Note: the PDK is modified. The flow below ran on ASAP7 with modified .lib files, in which the cells' delays, pin capacitances and power were randomly rescaled. The results are therefore not those of the original ASAP7. The other PDK files (.lef, .gds, wire RC) are unchanged.

## src/rtl/pipe4_pkg.sv

```systemverilog
// Shared definitions for the 4-stage pipeline hazard controller and the pipeline top.
package pipe4_pkg;

  localparam int RA_W = 5;

  typedef enum logic {
    ST_RUN = 1'b0,
    ST_MC  = 1'b1
  } state_t;

  // NOP as seen by the control path: no destination, no write.
  localparam logic [RA_W-1:0] NOP_RD  = '0;
  localparam logic            NOP_WEN = 1'b0;

endpackage

```

## src/rtl/pipe4_mc_counter.sv

```systemverilog
// Loadable down-counter for multi-cycle EXE occupancy; saturates at zero.
// Load has priority over decrement; done is combinational (cnt == 0).
module pipe4_mc_counter #(
  parameter int CNT_W = 3
) (
  input  logic             clk,
  input  logic             rst,
  input  logic             load,
  input  logic [CNT_W-1:0] load_val,
  input  logic             dec,
  output logic [CNT_W-1:0] cnt,
  output logic             done
);

  always_ff @(posedge clk or negedge rst) begin
    if (!rst) begin
      cnt <= '0;
    end else if (load) begin
      cnt <= load_val;
    end else if (dec && (cnt != '0)) begin
      cnt <= cnt - 1'b1;
    end
  end

  assign done = (cnt == '0);

endmodule

```

## src/rtl/pipe4_hazard_ctrl.sv

```systemverilog
// Hazard/sequencing control for IF-ID-EXE-WB: registered WB->EXE forwarding selects,
// front-end hold plus WB bubbles during multi-cycle EXE ops, and branch flush of IF/ID and ID/EXE.
module pipe4_hazard_ctrl #(
  parameter int RA_W   = pipe4_pkg::RA_W,
  parameter int MC_LAT = 4,
  parameter int CNT_W  = 3
) (
  input  logic            clk,
  input  logic            rst,
  input  logic            id_valid,
  input  logic [RA_W-1:0] id_rs1,
  input  logic [RA_W-1:0] id_rs2,
  input  logic [RA_W-1:0] id_rd,
  input  logic            id_wen,
  input  logic            id_mc,
  input  logic            exe_br_taken,
  output logic            stall_if,
  output logic            stall_id,
  output logic            hold_exe,
  output logic            bubble_wb,
  output logic            flush,
  output logic            fwd_a,
  output logic            fwd_b,
  output logic            mc_busy
);

  import pipe4_pkg::*;

  state_t            state;
  state_t            state_nxt;
  logic [RA_W-1:0]   exe_rd;
  logic              exe_wen;
  logic              advance;
  logic              cnt_load;
  logic              cnt_dec;
  logic [CNT_W-1:0]  cnt;
  logic              cnt_done;
  logic              fwd_a_nxt;
  logic              fwd_b_nxt;

  // Gated by rst so flush reads 0 while in reset even though state resets to RUN.
  assign flush   = exe_br_taken & (state == ST_RUN) & rst;
  assign advance = ~stall_id;

  pipe4_mc_counter #(
    .CNT_W (CNT_W)
  ) u_mc_counter (
    .clk      (clk),
    .rst      (rst),
    .load     (cnt_load),
    .load_val (CNT_W'(MC_LAT - 1)),
    .dec      (cnt_dec),
    .cnt      (cnt),
    .done     (cnt_done)
  );

  always_ff @(posedge clk or negedge rst) begin
    if (!rst) begin
      state <= ST_RUN;
    end else begin
      state <= state_nxt;
    end
  end

  // MC lasts MC_LAT cycles (cnt MC_LAT-1 .. 0); the final cnt==0 cycle lets the op write EXE/WB.
  always_comb begin
    state_nxt = state;
    cnt_load  = 1'b0;
    cnt_dec   = 1'b0;
    stall_if  = 1'b0;
    stall_id  = 1'b0;
    hold_exe  = 1'b0;
    bubble_wb = 1'b0;
    mc_busy   = 1'b0;
    case (state)
      ST_RUN: begin
        if (id_valid && id_mc && !flush) begin
          state_nxt = ST_MC;
          cnt_load  = 1'b1;
        end
      end
      ST_MC: begin
        stall_if  = 1'b1;
        stall_id  = 1'b1;
        hold_exe  = 1'b1;
        mc_busy   = 1'b1;
        bubble_wb = (cnt != '0);
        cnt_dec   = 1'b1;
        if (cnt_done) begin
          state_nxt = ST_RUN;
        end
      end
      default: begin
        state_nxt = ST_RUN;
      end
    endcase
  end

  assign fwd_a_nxt = id_valid & exe_wen & (exe_rd != '0) & (id_rs1 == exe_rd) & ~flush;
  assign fwd_b_nxt = id_valid & exe_wen & (exe_rd != '0) & (id_rs2 == exe_rd) & ~flush;

  // EXE shadow and forwarding selects move only when ID/EXE advances.
  always_ff @(posedge clk or negedge rst) begin
    if (!rst) begin
      exe_rd  <= NOP_RD;
      exe_wen <= NOP_WEN;
      fwd_a   <= 1'b0;
      fwd_b   <= 1'b0;
    end else if (advance) begin
      exe_rd  <= id_rd;
      exe_wen <= flush ? NOP_WEN : (id_valid & id_wen);
      fwd_a   <= fwd_a_nxt;
      fwd_b   <= fwd_b_nxt;
    end
  end

`ifndef SYNTHESIS
  always_ff @(posedge clk) begin
    if (rst && (state == ST_MC) && exe_br_taken) begin
      $error("pipe4_hazard_ctrl: exe_br_taken during multi-cycle op, ignored");
    end
  end
`endif

endmodule

```

## config.mk

```make
export PLATFORM = asap7
export DESIGN_NAME = pipe4_hazard_ctrl
export DESIGN_NICKNAME = d
export VERILOG_FILES = /design/src/rtl/pipe4_pkg.sv /design/src/rtl/pipe4_mc_counter.sv /design/src/rtl/pipe4_hazard_ctrl.sv
export SDC_FILE = /design/constraint.sdc
export NUM_CORES = 1
export LEC_CHECK = 0
export BUFFER_PORTS_ARGS = -buffer_cell BUFx4_ASAP7_75t_R
export CORE_UTILIZATION = 45
export CORNER = TC
export CTS_CLUSTER_DIAMETER = 30
export CTS_CLUSTER_SIZE = 25
export DETAILED_ROUTE_END_ITERATION = 8
export HOLD_SLACK_MARGIN = 10.0
export PLACE_DENSITY = 0.7
export SYNTH_ARGS = -nofsm -noshare
export SYNTH_HDL_FRONTEND = slang
export SYNTH_SLANG_ARGS = --single-unit
export TC_NLDM_LIB_FILES = /design/modified/asap7sc7p5t_AO_RVT_TT_nldm_211120.lib /design/modified/asap7sc7p5t_INVBUF_RVT_TT_nldm_220122.lib /design/modified/asap7sc7p5t_OA_RVT_TT_nldm_211120.lib /design/modified/asap7sc7p5t_SIMPLE_RVT_TT_nldm_211120.lib /design/modified/asap7sc7p5t_SEQ_RVT_TT_nldm_220123.lib
```

## constraint.sdc

```tcl
# times in ps, capacitances in fF
create_clock -name clk -period 465 [get_ports clk]
set_input_delay 46.5 -clock clk [delete_from_list [all_inputs] [get_ports clk]]
set_output_delay 46.5 -clock clk [all_outputs]
set_load 1 [all_outputs]
```

## asap7_excerpts/config.mk

```make
# From asap7/config.mk (excerpt)
# A value set with ?= is a default, which the design's own settings replace.
export DONT_USE_CELLS          = *x1p*_ASAP7* *xp*_ASAP7*
export DONT_USE_CELLS          += SDF* ICG*
export MIN_ROUTING_LAYER       ?= M2
export MIN_CLK_ROUTING_LAYER   ?= M4
export MAX_ROUTING_LAYER       ?= M7
```

## asap7_excerpts/tech.lef

```lef
# From asap7/lef/asap7_tech_1x_201209.lef (excerpt)
LAYER M2
  TYPE ROUTING ;
  DIRECTION HORIZONTAL ;
  WIDTH 0.018 ;
  PITCH 0.045 0.036 ;
END M2
LAYER M3
  TYPE ROUTING ;
  DIRECTION VERTICAL ;
  PITCH 0.036 ;
  WIDTH 0.018 ;
END M3
LAYER M4
  TYPE ROUTING ;
  DIRECTION HORIZONTAL ;
  PITCH 0.048 ;
  WIDTH 0.024 ;
END M4
LAYER M5
  TYPE ROUTING ;
  DIRECTION VERTICAL ;
  PITCH 0.048 ;
  WIDTH 0.024 ;
END M5
LAYER M6
  TYPE ROUTING ;
  DIRECTION HORIZONTAL ;
  PITCH 0.064 ;
  WIDTH 0.032 ;
END M6
LAYER M7
  TYPE ROUTING ;
  DIRECTION VERTICAL ;
  PITCH 0.064 ;
  WIDTH 0.032 ;
  TYPE ROUTING ;
  DIRECTION VERTICAL ;
END M7
# From asap7/lef/asap7sc7p5t_28_R_1x_220121a.lef (excerpt)
SITE asap7sc7p5t
  CLASS CORE ;
  SIZE 0.054 BY 0.270 ;
END asap7sc7p5t
```

## asap7_excerpts/setRC.tcl

```tcl
# From asap7/setRC.tcl (excerpt)
# kohm/um and fF/um, for estimates until the routed wires are extracted.
set_layer_rc -layer M2 -resistance 4.62311E-02 -capacitance 1.84542E-01
set_layer_rc -layer M3 -resistance 3.63251E-02 -capacitance 1.53955E-01
set_layer_rc -layer M4 -resistance 2.03083E-02 -capacitance 1.89434E-01
set_layer_rc -layer M5 -resistance 1.93005E-02 -capacitance 1.71593E-01
set_layer_rc -layer M6 -resistance 1.18619E-02 -capacitance 1.76146E-01
set_layer_rc -layer M7 -resistance 1.25311E-02 -capacitance 1.47030E-01
set_wire_rc -signal -resistance 3.23151E-02 -capacitance 1.73323E-01
set_wire_rc -clock -resistance 5.13971E-02 -capacitance 1.44549E-01
```

## asap7_excerpts/modified/cells.lib

```liberty
/* Modified .lib (not the original ASAP7 values) */
/* Excerpt of the modified library that the flow read. It holds, for a selection of cell families,
   the type with the most instances after synthesis. Some cells of the worst setup path after layout
   are included. Delay tables are given for some arcs of that path, cut to the rows and columns near
   its slews and loads. Where several tables fit an arc's edges, the slowest sets its delay; tables
   that set no delay on this path are left out. Further tables are examples, with their first few
   index points only. All files have the units and conditions of the first. Everything else is left
   out. */
/* /design/modified/asap7sc7p5t_AO_RVT_TT_nldm_211120.lib (modified) */
library (asap7sc7p5t_AO_RVT_TT_nldm_211120) {
  delay_model : table_lookup;
  capacitive_load_unit (1,ff);
  leakage_power_unit : "1pW";
  time_unit : "1ps";
  voltage_unit : "1V";
  nom_voltage : 0.7;
  lu_table_template (delay_template_7x7_x1) {
    variable_1 : input_net_transition;
    variable_2 : total_output_net_capacitance;
  }
  power_lut_template (power_template_7x7_x1) {
    variable_1 : input_transition_time;
    variable_2 : total_output_net_capacitance;
  }
  cell (AO21x1_ASAP7_75t_R) {
    area : 0.08748;
    leakage_power () {
      value : 83.7198;
    }
    pin (Y) {
      direction : output;
      function : "(A1 * A2) + (B)";
      max_capacitance : 46.08;
      timing () {
        related_pin : "A1";
        timing_sense : positive_unate;
        timing_type : combinational;
        cell_rise (delay_template_7x7_x1) {
          index_1 ("5, 10");
          index_2 ("0.72, 1.44");
          values ( \
            "16.3236, 19.5276", \
            "17.4083, 20.6107" \
          );
        }
      }
      internal_power () {
        related_pin : "B";
        when : "(!A1 * !A2)";
        rise_power (power_template_7x7_x1) {
          index_1 ("5, 10, 20");
          index_2 ("0.72, 1.44");
          values ( \
            "0.164747, 0.171355", \
            "0.157967, 0.164201", \
            "0.151323, 0.156577" \
          );
        }
      }
    }
    pin (A1) {
      direction : input;
      capacitance : 0.622748;
      rise_capacitance : 0.622748;
      fall_capacitance : 0.613176;
    }
    pin (A2) {
      direction : input;
      capacitance : 0.638422;
      rise_capacitance : 0.638422;
      fall_capacitance : 0.637963;
    }
    pin (B) {
      direction : input;
      capacitance : 0.639225;
      rise_capacitance : 0.632251;
      fall_capacitance : 0.639225;
    }
  }
}
/* /design/modified/asap7sc7p5t_INVBUF_RVT_TT_nldm_220122.lib (modified) */
library (asap7sc7p5t_INVBUF_RVT_TT_nldm_211120) {
  lu_table_template (delay_template_7x7_x1) {
    variable_1 : input_net_transition;
    variable_2 : total_output_net_capacitance;
  }
  cell (BUFx2_ASAP7_75t_R) {
    area : 0.0729;
    leakage_power () {
      value : 148.704;
    }
    pin (Y) {
      direction : output;
      function : "A";
      max_capacitance : 92.16;
      timing () {
        related_pin : "A";
        timing_sense : positive_unate;
        timing_type : combinational;
        cell_rise (delay_template_7x7_x1) {
          index_1 ("5, 10, 20");
          index_2 ("1.44, 2.88, 5.76");
          values ( \
            "16.4535, 19.6749, 25.4798", \
            "18.1807, 21.3344, 27.2457", \
            "21.3194, 24.4944, 30.2737" \
          );
        }
      }
    }
    pin (A) {
      direction : input;
      capacitance : 0.68922;
      rise_capacitance : 0.68922;
      fall_capacitance : 0.689157;
    }
  }
  cell (INVx1_ASAP7_75t_R) {
    area : 0.04374;
    leakage_power () {
      value : 61.3906;
    }
    pin (Y) {
      direction : output;
      function : "!A";
      max_capacitance : 46.08;
    }
    pin (A) {
      direction : input;
      capacitance : 0.799707;
      rise_capacitance : 0.799707;
      fall_capacitance : 0.799345;
    }
  }
  cell (INVx5_ASAP7_75t_R) {
    area : 0.10206;
    pin (Y) {
      direction : output;
      function : "!A";
      max_capacitance : 184.32;
      timing () {
        related_pin : "A";
        timing_sense : negative_unate;
        timing_type : combinational;
        cell_fall (delay_template_7x7_x1) {
          index_1 ("80, 160");
          index_2 ("2.88, 5.76, 11.52, 23.04");
          values ( \
            "22.8742, 31.3153, 44.201, 63.357", \
            "29.4074, 41.133, 58.7011, 85.2522" \
          );
        }
      }
    }
    pin (A) {
      direction : input;
      capacitance : 3.75066;
      rise_capacitance : 3.74997;
      fall_capacitance : 3.75066;
    }
  }
}
/* /design/modified/asap7sc7p5t_OA_RVT_TT_nldm_211120.lib (modified) */
library (asap7sc7p5t_OA_RVT_TT_nldm_211120) {
  lu_table_template (delay_template_7x7_x1) {
    variable_1 : input_net_transition;
    variable_2 : total_output_net_capacitance;
  }
  cell (OAI22x1_ASAP7_75t_R) {
    area : 0.1458;
    leakage_power () {
      value : 184.741;
    }
    pin (Y) {
      direction : output;
      function : "(!A1 * !A2) + (!B1 * !B2)";
      max_capacitance : 46.08;
      timing () {
        related_pin : "B1";
        timing_sense : negative_unate;
        timing_type : combinational;
        when : "(A1 * A2 * !B2)";
        cell_rise (delay_template_7x7_x1) {
          index_1 ("40, 80, 160");
          index_2 ("0.72, 1.44");
          values ( \
            "27.0977, 31.7465", \
            "34.8316, 40.6404", \
            "45.8189, 53.4046" \
          );
        }
      }
    }
    pin (A1) {
      direction : input;
      capacitance : 1.10238;
      rise_capacitance : 1.08585;
      fall_capacitance : 1.10238;
    }
    pin (A2) {
      direction : input;
      capacitance : 1.24445;
      rise_capacitance : 1.24445;
      fall_capacitance : 1.24248;
    }
    pin (B1) {
      direction : input;
      capacitance : 1.00811;
      rise_capacitance : 1.00638;
      fall_capacitance : 1.00811;
    }
    pin (B2) {
      direction : input;
      capacitance : 1.15544;
      rise_capacitance : 1.15544;
      fall_capacitance : 1.13949;
    }
  }
}
/* /design/modified/asap7sc7p5t_SIMPLE_RVT_TT_nldm_211120.lib (modified) */
library (asap7sc7p5t_SIMPLE_RVT_TT_nldm_211120) {
  lu_table_template (delay_template_7x7_x1) {
    variable_1 : input_net_transition;
    variable_2 : total_output_net_capacitance;
  }
  power_lut_template (power_template_7x7_x1) {
    variable_1 : input_transition_time;
    variable_2 : total_output_net_capacitance;
  }
  cell (AND3x1_ASAP7_75t_R) {
    area : 0.08748;
    leakage_power () {
      value : 70.532;
    }
    pin (Y) {
      direction : output;
      function : "(A * B * C)";
      max_capacitance : 46.08;
      timing () {
        related_pin : "A";
        timing_sense : positive_unate;
        timing_type : combinational;
        cell_rise (delay_template_7x7_x1) {
          index_1 ("5, 10, 20");
          index_2 ("0.72, 1.44");
          values ( \
            "35.4832, 41.6107", \
            "37.5824, 43.7865", \
            "42.2255, 48.2512" \
          );
        }
      }
    }
    pin (A) {
      direction : input;
      capacitance : 0.707706;
      rise_capacitance : 0.706922;
      fall_capacitance : 0.707706;
    }
    pin (B) {
      direction : input;
      capacitance : 0.663618;
      rise_capacitance : 0.663618;
      fall_capacitance : 0.649321;
    }
    pin (C) {
      direction : input;
      capacitance : 0.662748;
      rise_capacitance : 0.662748;
      fall_capacitance : 0.647132;
    }
  }
  cell (NAND2x1_ASAP7_75t_R) {
    area : 0.08748;
    leakage_power () {
      value : 62.0401;
    }
    pin (Y) {
      direction : output;
      function : "(!A) + (!B)";
      max_capacitance : 46.08;
      timing () {
        related_pin : "A";
        timing_sense : negative_unate;
        timing_type : combinational;
        cell_rise (delay_template_7x7_x1) {
          index_1 ("5, 10");
          index_2 ("0.72, 1.44, 2.88");
          values ( \
            "11.7261, 15.0757, 21.6088", \
            "13.6645, 17.124, 23.6353" \
          );
        }
      }
    }
    pin (A) {
      direction : input;
      capacitance : 1.01989;
      rise_capacitance : 1.01989;
      fall_capacitance : 0.98259;
    }
    pin (B) {
      direction : input;
      capacitance : 1.02004;
      rise_capacitance : 1.01851;
      fall_capacitance : 1.02004;
    }
  }
  cell (NOR2x1_ASAP7_75t_R) {
    area : 0.08748;
    leakage_power () {
      value : 70.574;
    }
    pin (Y) {
      direction : output;
      function : "(!A * !B)";
      max_capacitance : 46.08;
      timing () {
        related_pin : "A";
        timing_sense : negative_unate;
        timing_type : combinational;
        cell_rise (delay_template_7x7_x1) {
          index_1 ("5, 10");
          index_2 ("0.72, 1.44");
          values ( \
            "13.1995, 17.1897", \
            "15.338, 19.3596" \
          );
        }
      }
    }
    pin (A) {
      direction : input;
      capacitance : 0.911238;
      rise_capacitance : 0.877006;
      fall_capacitance : 0.911238;
    }
    pin (B) {
      direction : input;
      capacitance : 0.925634;
      rise_capacitance : 0.925634;
      fall_capacitance : 0.923386;
    }
  }
  cell (OR5x1_ASAP7_75t_R) {
    area : 0.11664;
    leakage_power () {
      value : 89.1136;
    }
    pin (Y) {
      direction : output;
      function : "(A) + (B) + (C) + (D) + (E)";
      max_capacitance : 46.08;
      timing () {
        related_pin : "A";
        timing_sense : positive_unate;
        timing_type : combinational;
        cell_fall (delay_template_7x7_x1) {
          index_1 ("40, 80, 160");
          index_2 ("0.72, 1.44, 2.88");
          values ( \
            "70.7513, 77.6172, 88.9774", \
            "84.902, 92.1907, 103.792", \
            "105.815, 113.107, 124.741" \
          );
        }
      }
    }
    pin (A) {
      direction : input;
      capacitance : 0.542494;
      rise_capacitance : 0.542494;
      fall_capacitance : 0.541062;
    }
    pin (B) {
      direction : input;
      capacitance : 0.49315;
      rise_capacitance : 0.481064;
      fall_capacitance : 0.49315;
    }
    pin (C) {
      direction : input;
      capacitance : 0.491406;
      rise_capacitance : 0.478973;
      fall_capacitance : 0.491406;
    }
    pin (D) {
      direction : input;
      capacitance : 0.492068;
      rise_capacitance : 0.479893;
      fall_capacitance : 0.492068;
    }
    pin (E) {
      direction : input;
      capacitance : 0.531241;
      rise_capacitance : 0.518184;
      fall_capacitance : 0.531241;
    }
  }
  cell (TIEHIx1_ASAP7_75t_R) {
    area : 0.04374;
    leakage_power () {
      value : 0.63132;
    }
    pin (H) {
      direction : output;
      function : "1";
    }
  }
  cell (XNOR2x2_ASAP7_75t_R) {
    area : 0.16038;
    leakage_power () {
      value : 127.73;
    }
    pin (Y) {
      direction : output;
      function : "(A * B) + (!A * !B)";
      max_capacitance : 92.16;
      timing () {
        related_pin : "A";
        timing_sense : positive_unate;
        timing_type : combinational;
        when : "B";
        cell_rise (delay_template_7x7_x1) {
          index_1 ("5, 10");
          index_2 ("1.44, 2.88, 5.76");
          values ( \
            "21.4503, 25.0704, 31.2872", \
            "22.5813, 26.2009, 32.4189" \
          );
        }
      }
      internal_power () {
        related_pin : "B";
        when : "!A";
        rise_power (power_template_7x7_x1) {
          index_1 ("5, 10, 20");
          index_2 ("1.44, 2.88, 5.76");
          values ( \
            "0.558248, 0.567183, 0.575963", \
            "0.553734, 0.562299, 0.570758", \
            "0.547088, 0.555653, 0.564593" \
          );
        }
      }
    }
    pin (A) {
      direction : input;
      capacitance : 0.962928;
      rise_capacitance : 0.958709;
      fall_capacitance : 0.962928;
    }
    pin (B) {
      direction : input;
      capacitance : 0.930945;
      rise_capacitance : 0.930945;
      fall_capacitance : 0.827412;
    }
  }
}
/* /design/modified/asap7sc7p5t_SEQ_RVT_TT_nldm_220123.lib (modified) */
library (asap7sc7p5t_SEQ_RVT_TT_nldm_220123) {
  lu_table_template (delay_template_7x7) {
    variable_1 : input_net_transition;
    variable_2 : total_output_net_capacitance;
  }
  power_lut_template (passive_power_template_7x1) {
    variable_1 : input_transition_time;
  }
  cell (DFFASRHQNx1_ASAP7_75t_R) {
    area : 0.37908;
    leakage_power () {
      value : 308.754;
    }
    pin (QN) {
      direction : output;
      function : "IQN";
      max_capacitance : 46.08;
      timing () {
        related_pin : "CLK";
        timing_sense : non_unate;
        timing_type : rising_edge;
        cell_rise (delay_template_7x7) {
          index_1 ("10, 20, 40");
          index_2 ("11.52, 23.04, 46.08");
          values ( \
            "97.7588, 140.542, 225.2", \
            "100.901, 143.539, 228.481", \
            "106.067, 148.85, 233.511" \
          );
        }
      }
    }
    pin (CLK) {
      direction : input;
      capacitance : 0.439754;
      rise_capacitance : 0.439754;
      fall_capacitance : 0.438041;
      internal_power () {
        when : "(!D * !RESETN * !SETN * !QN)";
        rise_power (passive_power_template_7x1) {
          index_1 ("5, 10, 20");
          values ( \
            "0.475285, 0.470112, 0.461426" \
          );
        }
      }
    }
    pin (D) {
      direction : input;
      capacitance : 0.533595;
      rise_capacitance : 0.533595;
      fall_capacitance : 0.530817;
    }
    pin (RESETN) {
      direction : input;
      capacitance : 0.7028;
      rise_capacitance : 0.7028;
      fall_capacitance : 0.700458;
    }
    pin (SETN) {
      direction : input;
      capacitance : 1.02548;
      rise_capacitance : 1.02338;
      fall_capacitance : 1.02548;
    }
    ff (IQN,IQNN) {
      clear : "!SETN";
      clocked_on : "CLK";
      next_state : "!D";
      preset : "!RESETN";
    }
  }
}
```

# results with the modified .lib
## Use of the excerpt's cells after synthesis

Cells by type:

| cell | count | total area (um^2) |
|---|---|---|
| DFFASRHQNx1 | 12 | 4.549 |
| XNOR2x2 | 10 | 1.604 |
| AO21x1 | 5 | 0.437 |
| NOR2x1 | 5 | 0.437 |
| INVx1 | 5 | 0.219 |
| BUFx2 | 4 | 0.292 |
| OR5x1 | 3 | 0.350 |
| AND3x1 | 3 | 0.262 |
| OAI22x1 | 2 | 0.292 |
| NAND2x1 | 2 | 0.175 |
| INVx5 | 1 | 0.102 |
| TIEHIx1 | 1 | 0.044 |
| other types (12) | 14 | 1.458 |
| all cells | 67 | 10.221 |

## Slew, load and delay along the final worst setup path

With extracted wires. A load is pins plus wire; the timer also models wire resistance, so a delay can differ from the table's value at that load.

| launch | value |
|---|---|
| path kind | reg2reg |
| clock arrival at the launching flip-flop | 39.4 ps |

Arcs:

| cell | pins | edge in and out | wire delay to the input (ps) | input slew (ps) | fanout | output load (fF) | arc delay (ps) | output arrival (ps) |
|---|---|---|---|---|---|---|---|---|
| DFFASRHQNx1 | CLK -> QN | rise -> rise | 0.0 | 21.9 | 16 | 17.04 | 120.7 | 160.1 |
| INVx5 | A -> Y | rise -> fall | 2.0 | 154.3 | 11 | 9.03 | 49.1 | 211.2 |
| OR5x1 | A -> Y | fall -> fall | 0.3 | 67.2 | 2 | 2.11 | 92.8 | 304.4 |
| OAI22x1 | B1 -> Y | fall -> rise | 0.1 | 43.2 | 1 | 0.68 | 27.5 | 332.0 |

| at the end point | value |
|---|---|
| data arrival time | 332.0 ps |
| data required time | 482.3 ps |
| path slack | 150.2 ps |

# results with the modified .lib
==> results.ini <==
[placement]
hpwlAfterDp_um=157
placed_cell_area_sq_um=14.2
gp_congestion=0.471
numPortBuffers=28

[sta]
hold_viol=0
worst_slew_pin_slew_ps=154
finClkSkew_ps=2.87
finalSetupTns_ps=0
fin_hold_ws_ps=21.1
min_period_over_period=0.677
fin_crit_ps=315
max_freq_ghz=3.18
rsz0062_at_grt=false
setup_violations=0
slew_headroom=0.518
maxSlewViolCount=0

[finish]
fill_cells=112
multi_input_area_sq_um=4.93
seqCellArea_sq_um=4.55
design_area_sq_um=14.6
area_growth_pct=42.6
n_antenna_cell=0
fin_nets=128
drive_gt1_frac=0.472

[critical_path]
critPathCapture=fwd_a
crit_buf_inv=1
critPathTopFamily=flip-flops
critPathKind=flop to flop
cp_slowest_cell=DFFASRHQNx1
critPathCaptureType=flop
cp-startpoint=state
path_max_fanout=16
r2r_start=state
cp_data_required_time_ps=482
cp_num_cells=3
arrival_ps=332
worstReg2RegEnd=fwd_a
slowest_delay_ps=121
reg2reg_setup_slack_ps=150
r2r_cells=3
cp_cell_sequence=INVx5, OR5x1, OAI22x1
worst_setup_path_start_kind=flop

[yosys]
yosys_warnings=1
synth_cell_types=24
syn-instance-count=67
netlist_area_sq_um=10.2
postSynthAreaPerCell_sq_um=0.153
synthFlopType=DFFASRHQNx1
yosysMostFrequentCell=DFFASRHQNx1
ys_ff_latch=12
synth_seq_area_share=0.445
synth_area_leaders=DFFASRHQNx1 (45%), XNOR2x2 (16%), AO21x1 (4.3%), NOR2x1 (4.3%), OR5x1 (3.4%)
async_reset_ff_frac=1.00
ys_top_cells_by_count=DFFASRHQNx1 (12), XNOR2x2 (10), AO21x1 (5), INVx1 (5), NOR2x1 (5)
synth_top_area_frac=0.445
yosys.area.top_type=DFFASRHQNx1

[drt]
dr.pass1.iters=2
dr_total_vias=743
routed_wl_um=189
routedWlPerCell_um=1.35
final_antenna_net_count=0
drt_drc_violations_left=0
drt-initial-drc-count=26
via_per_inst=5.31

[clock_network]
clk_pin_slew_worst_paths_ps=22
cts_resized=0
cts-root-buf=BUFx2
holdBufCountCts=1
clockBufferDepth=2
clock-sinks=12
cts_buffers=3
insertion_delay_ps=40
postCtsSetupBuffers=0
cts_tree=done
ctsHtreeMaxLevel=1

[outcome]
outcome=finished clean

[grt]
m2_usage=0.117
gr-total-overflow=0
gr-usage-m3=0.101
grt_max_degree=17
grtUsageTotal=0.0559
first_global_vias=769
grt_busiest_layer=M2
gr-usage-m4=0.0289
grt_pass1_wl_um=307

[power_and_ir_drop]
power_density_nw_per_um2=15000
ir_drop_uv=6480
p_leak_nw=9.75

[floorplan]
fp.dieH_um=6.77
ios=29
rows=17
die_x_um=6.77
core-area_sq_um=21.6
start_util=0.474
die-area_sq_um=45.8

[hold_path]
hp-class=primary input to async pin

[job]
cap_violations=0

## cell usage in the layout, fill, tap and decap left out, types with 2 or more instances in the layout
| cell type | instances |
|---|---|
| AND2x2 | 2 |
| OAI22x1 | 2 |
| BUFx2 | 4 |
| OR5x1 | 3 |
| INVx1 | 5 |
| OR2x2 | 2 |
| NAND2x1 | 2 |
| BUFx4 | 28 |
| TIEHIx1 | 12 |
| XNOR2x2 | 10 |
| AND3x1 | 3 |
| AO21x1 | 5 |
| NOR2x1 | 5 |
| DFFASRHQNx1 | 12 |
## sequential cells by signal (all words and copies together), names as in the netlist
| name | flops |
|---|---|
| state | 1 |
| fwd_b | 1 |
| u_mc_counter.cnt | 3 |
| exe_wen | 1 |
| fwd_a | 1 |
| exe_rd | 5 |
## power by group
| part | total [mW] | leakage, nW | internal [mW] | switching, mW |
|---|---|---|---|---|
| Clock | 0.0238 | 0.390 | 0.0137 | 0.0100 |
| Sequential | 0.102 | 2.14 | 0.0773 | 0.0248 |
| Combinational | 0.0925 | 7.22 | 0.0676 | 0.0249 |
| Total | 0.218 | 9.75 | 0.159 | 0.0598 |
## cells by family (layout without fill, tap and decap cells)
family	after synthesis	count (layout)	synth area share
buffers and inverters	11	39	0.0685
XOR/XNOR	10	10	0.157
flip-flops	12	12	0.445
AO/OA/AOI/OAI	11	11	0.116
AND/OR/NAND/NOR	22	22	0.210
other	1	12	0.00428
## worst min path at each step
stage,from,end,depth (start not counted)
after floorplan,rst,exe_rd[0],0
after global placement,rst,exe_wen,1
after detailed placement,rst,u_mc_counter.cnt[1],1
after CTS,rst,u_mc_counter.cnt[1],2
after global routing,rst,u_mc_counter.cnt[2],2
final,rst,u_mc_counter.cnt[1],2
## final cells by class
class / instances / share of cell area
Tap cell: 34 / 0.0680
Timing Repair Buffer: 29 / 0.201
Inverter: 6 / 0.0220
Clock buffer: 4 / 0.0230
Sequential cell: 12 / 0.312
Tie cell: 12 / 0.0360
Multi-Input combinational cell: 43 / 0.338
## metal layers
metal | vias to the layer above | wire length [um]
M1 | 289 | -
M2 | 380 | 64
M3 | 52 | 86
M4 | 22 | 21
M5 | 0 | 16
M6 | 0 | 0
M7 | - | 0
## metrics by stage
step | cells | util | total power [mW] | setup slack, ps
finish | 140 | 0.676 | 0.218 | 150
detailed placement | 135 | 0.657 | 0.197 | 154
global route | 140 | 0.676 | 0.225 | 139
floorplan | 78 | - | 0.176 | 212
CTS | 140 | 0.676 | 0.220 | 148
global placement | 135 | 0.657 | 0.196 | 159
(Power assumes the default switching activity.)
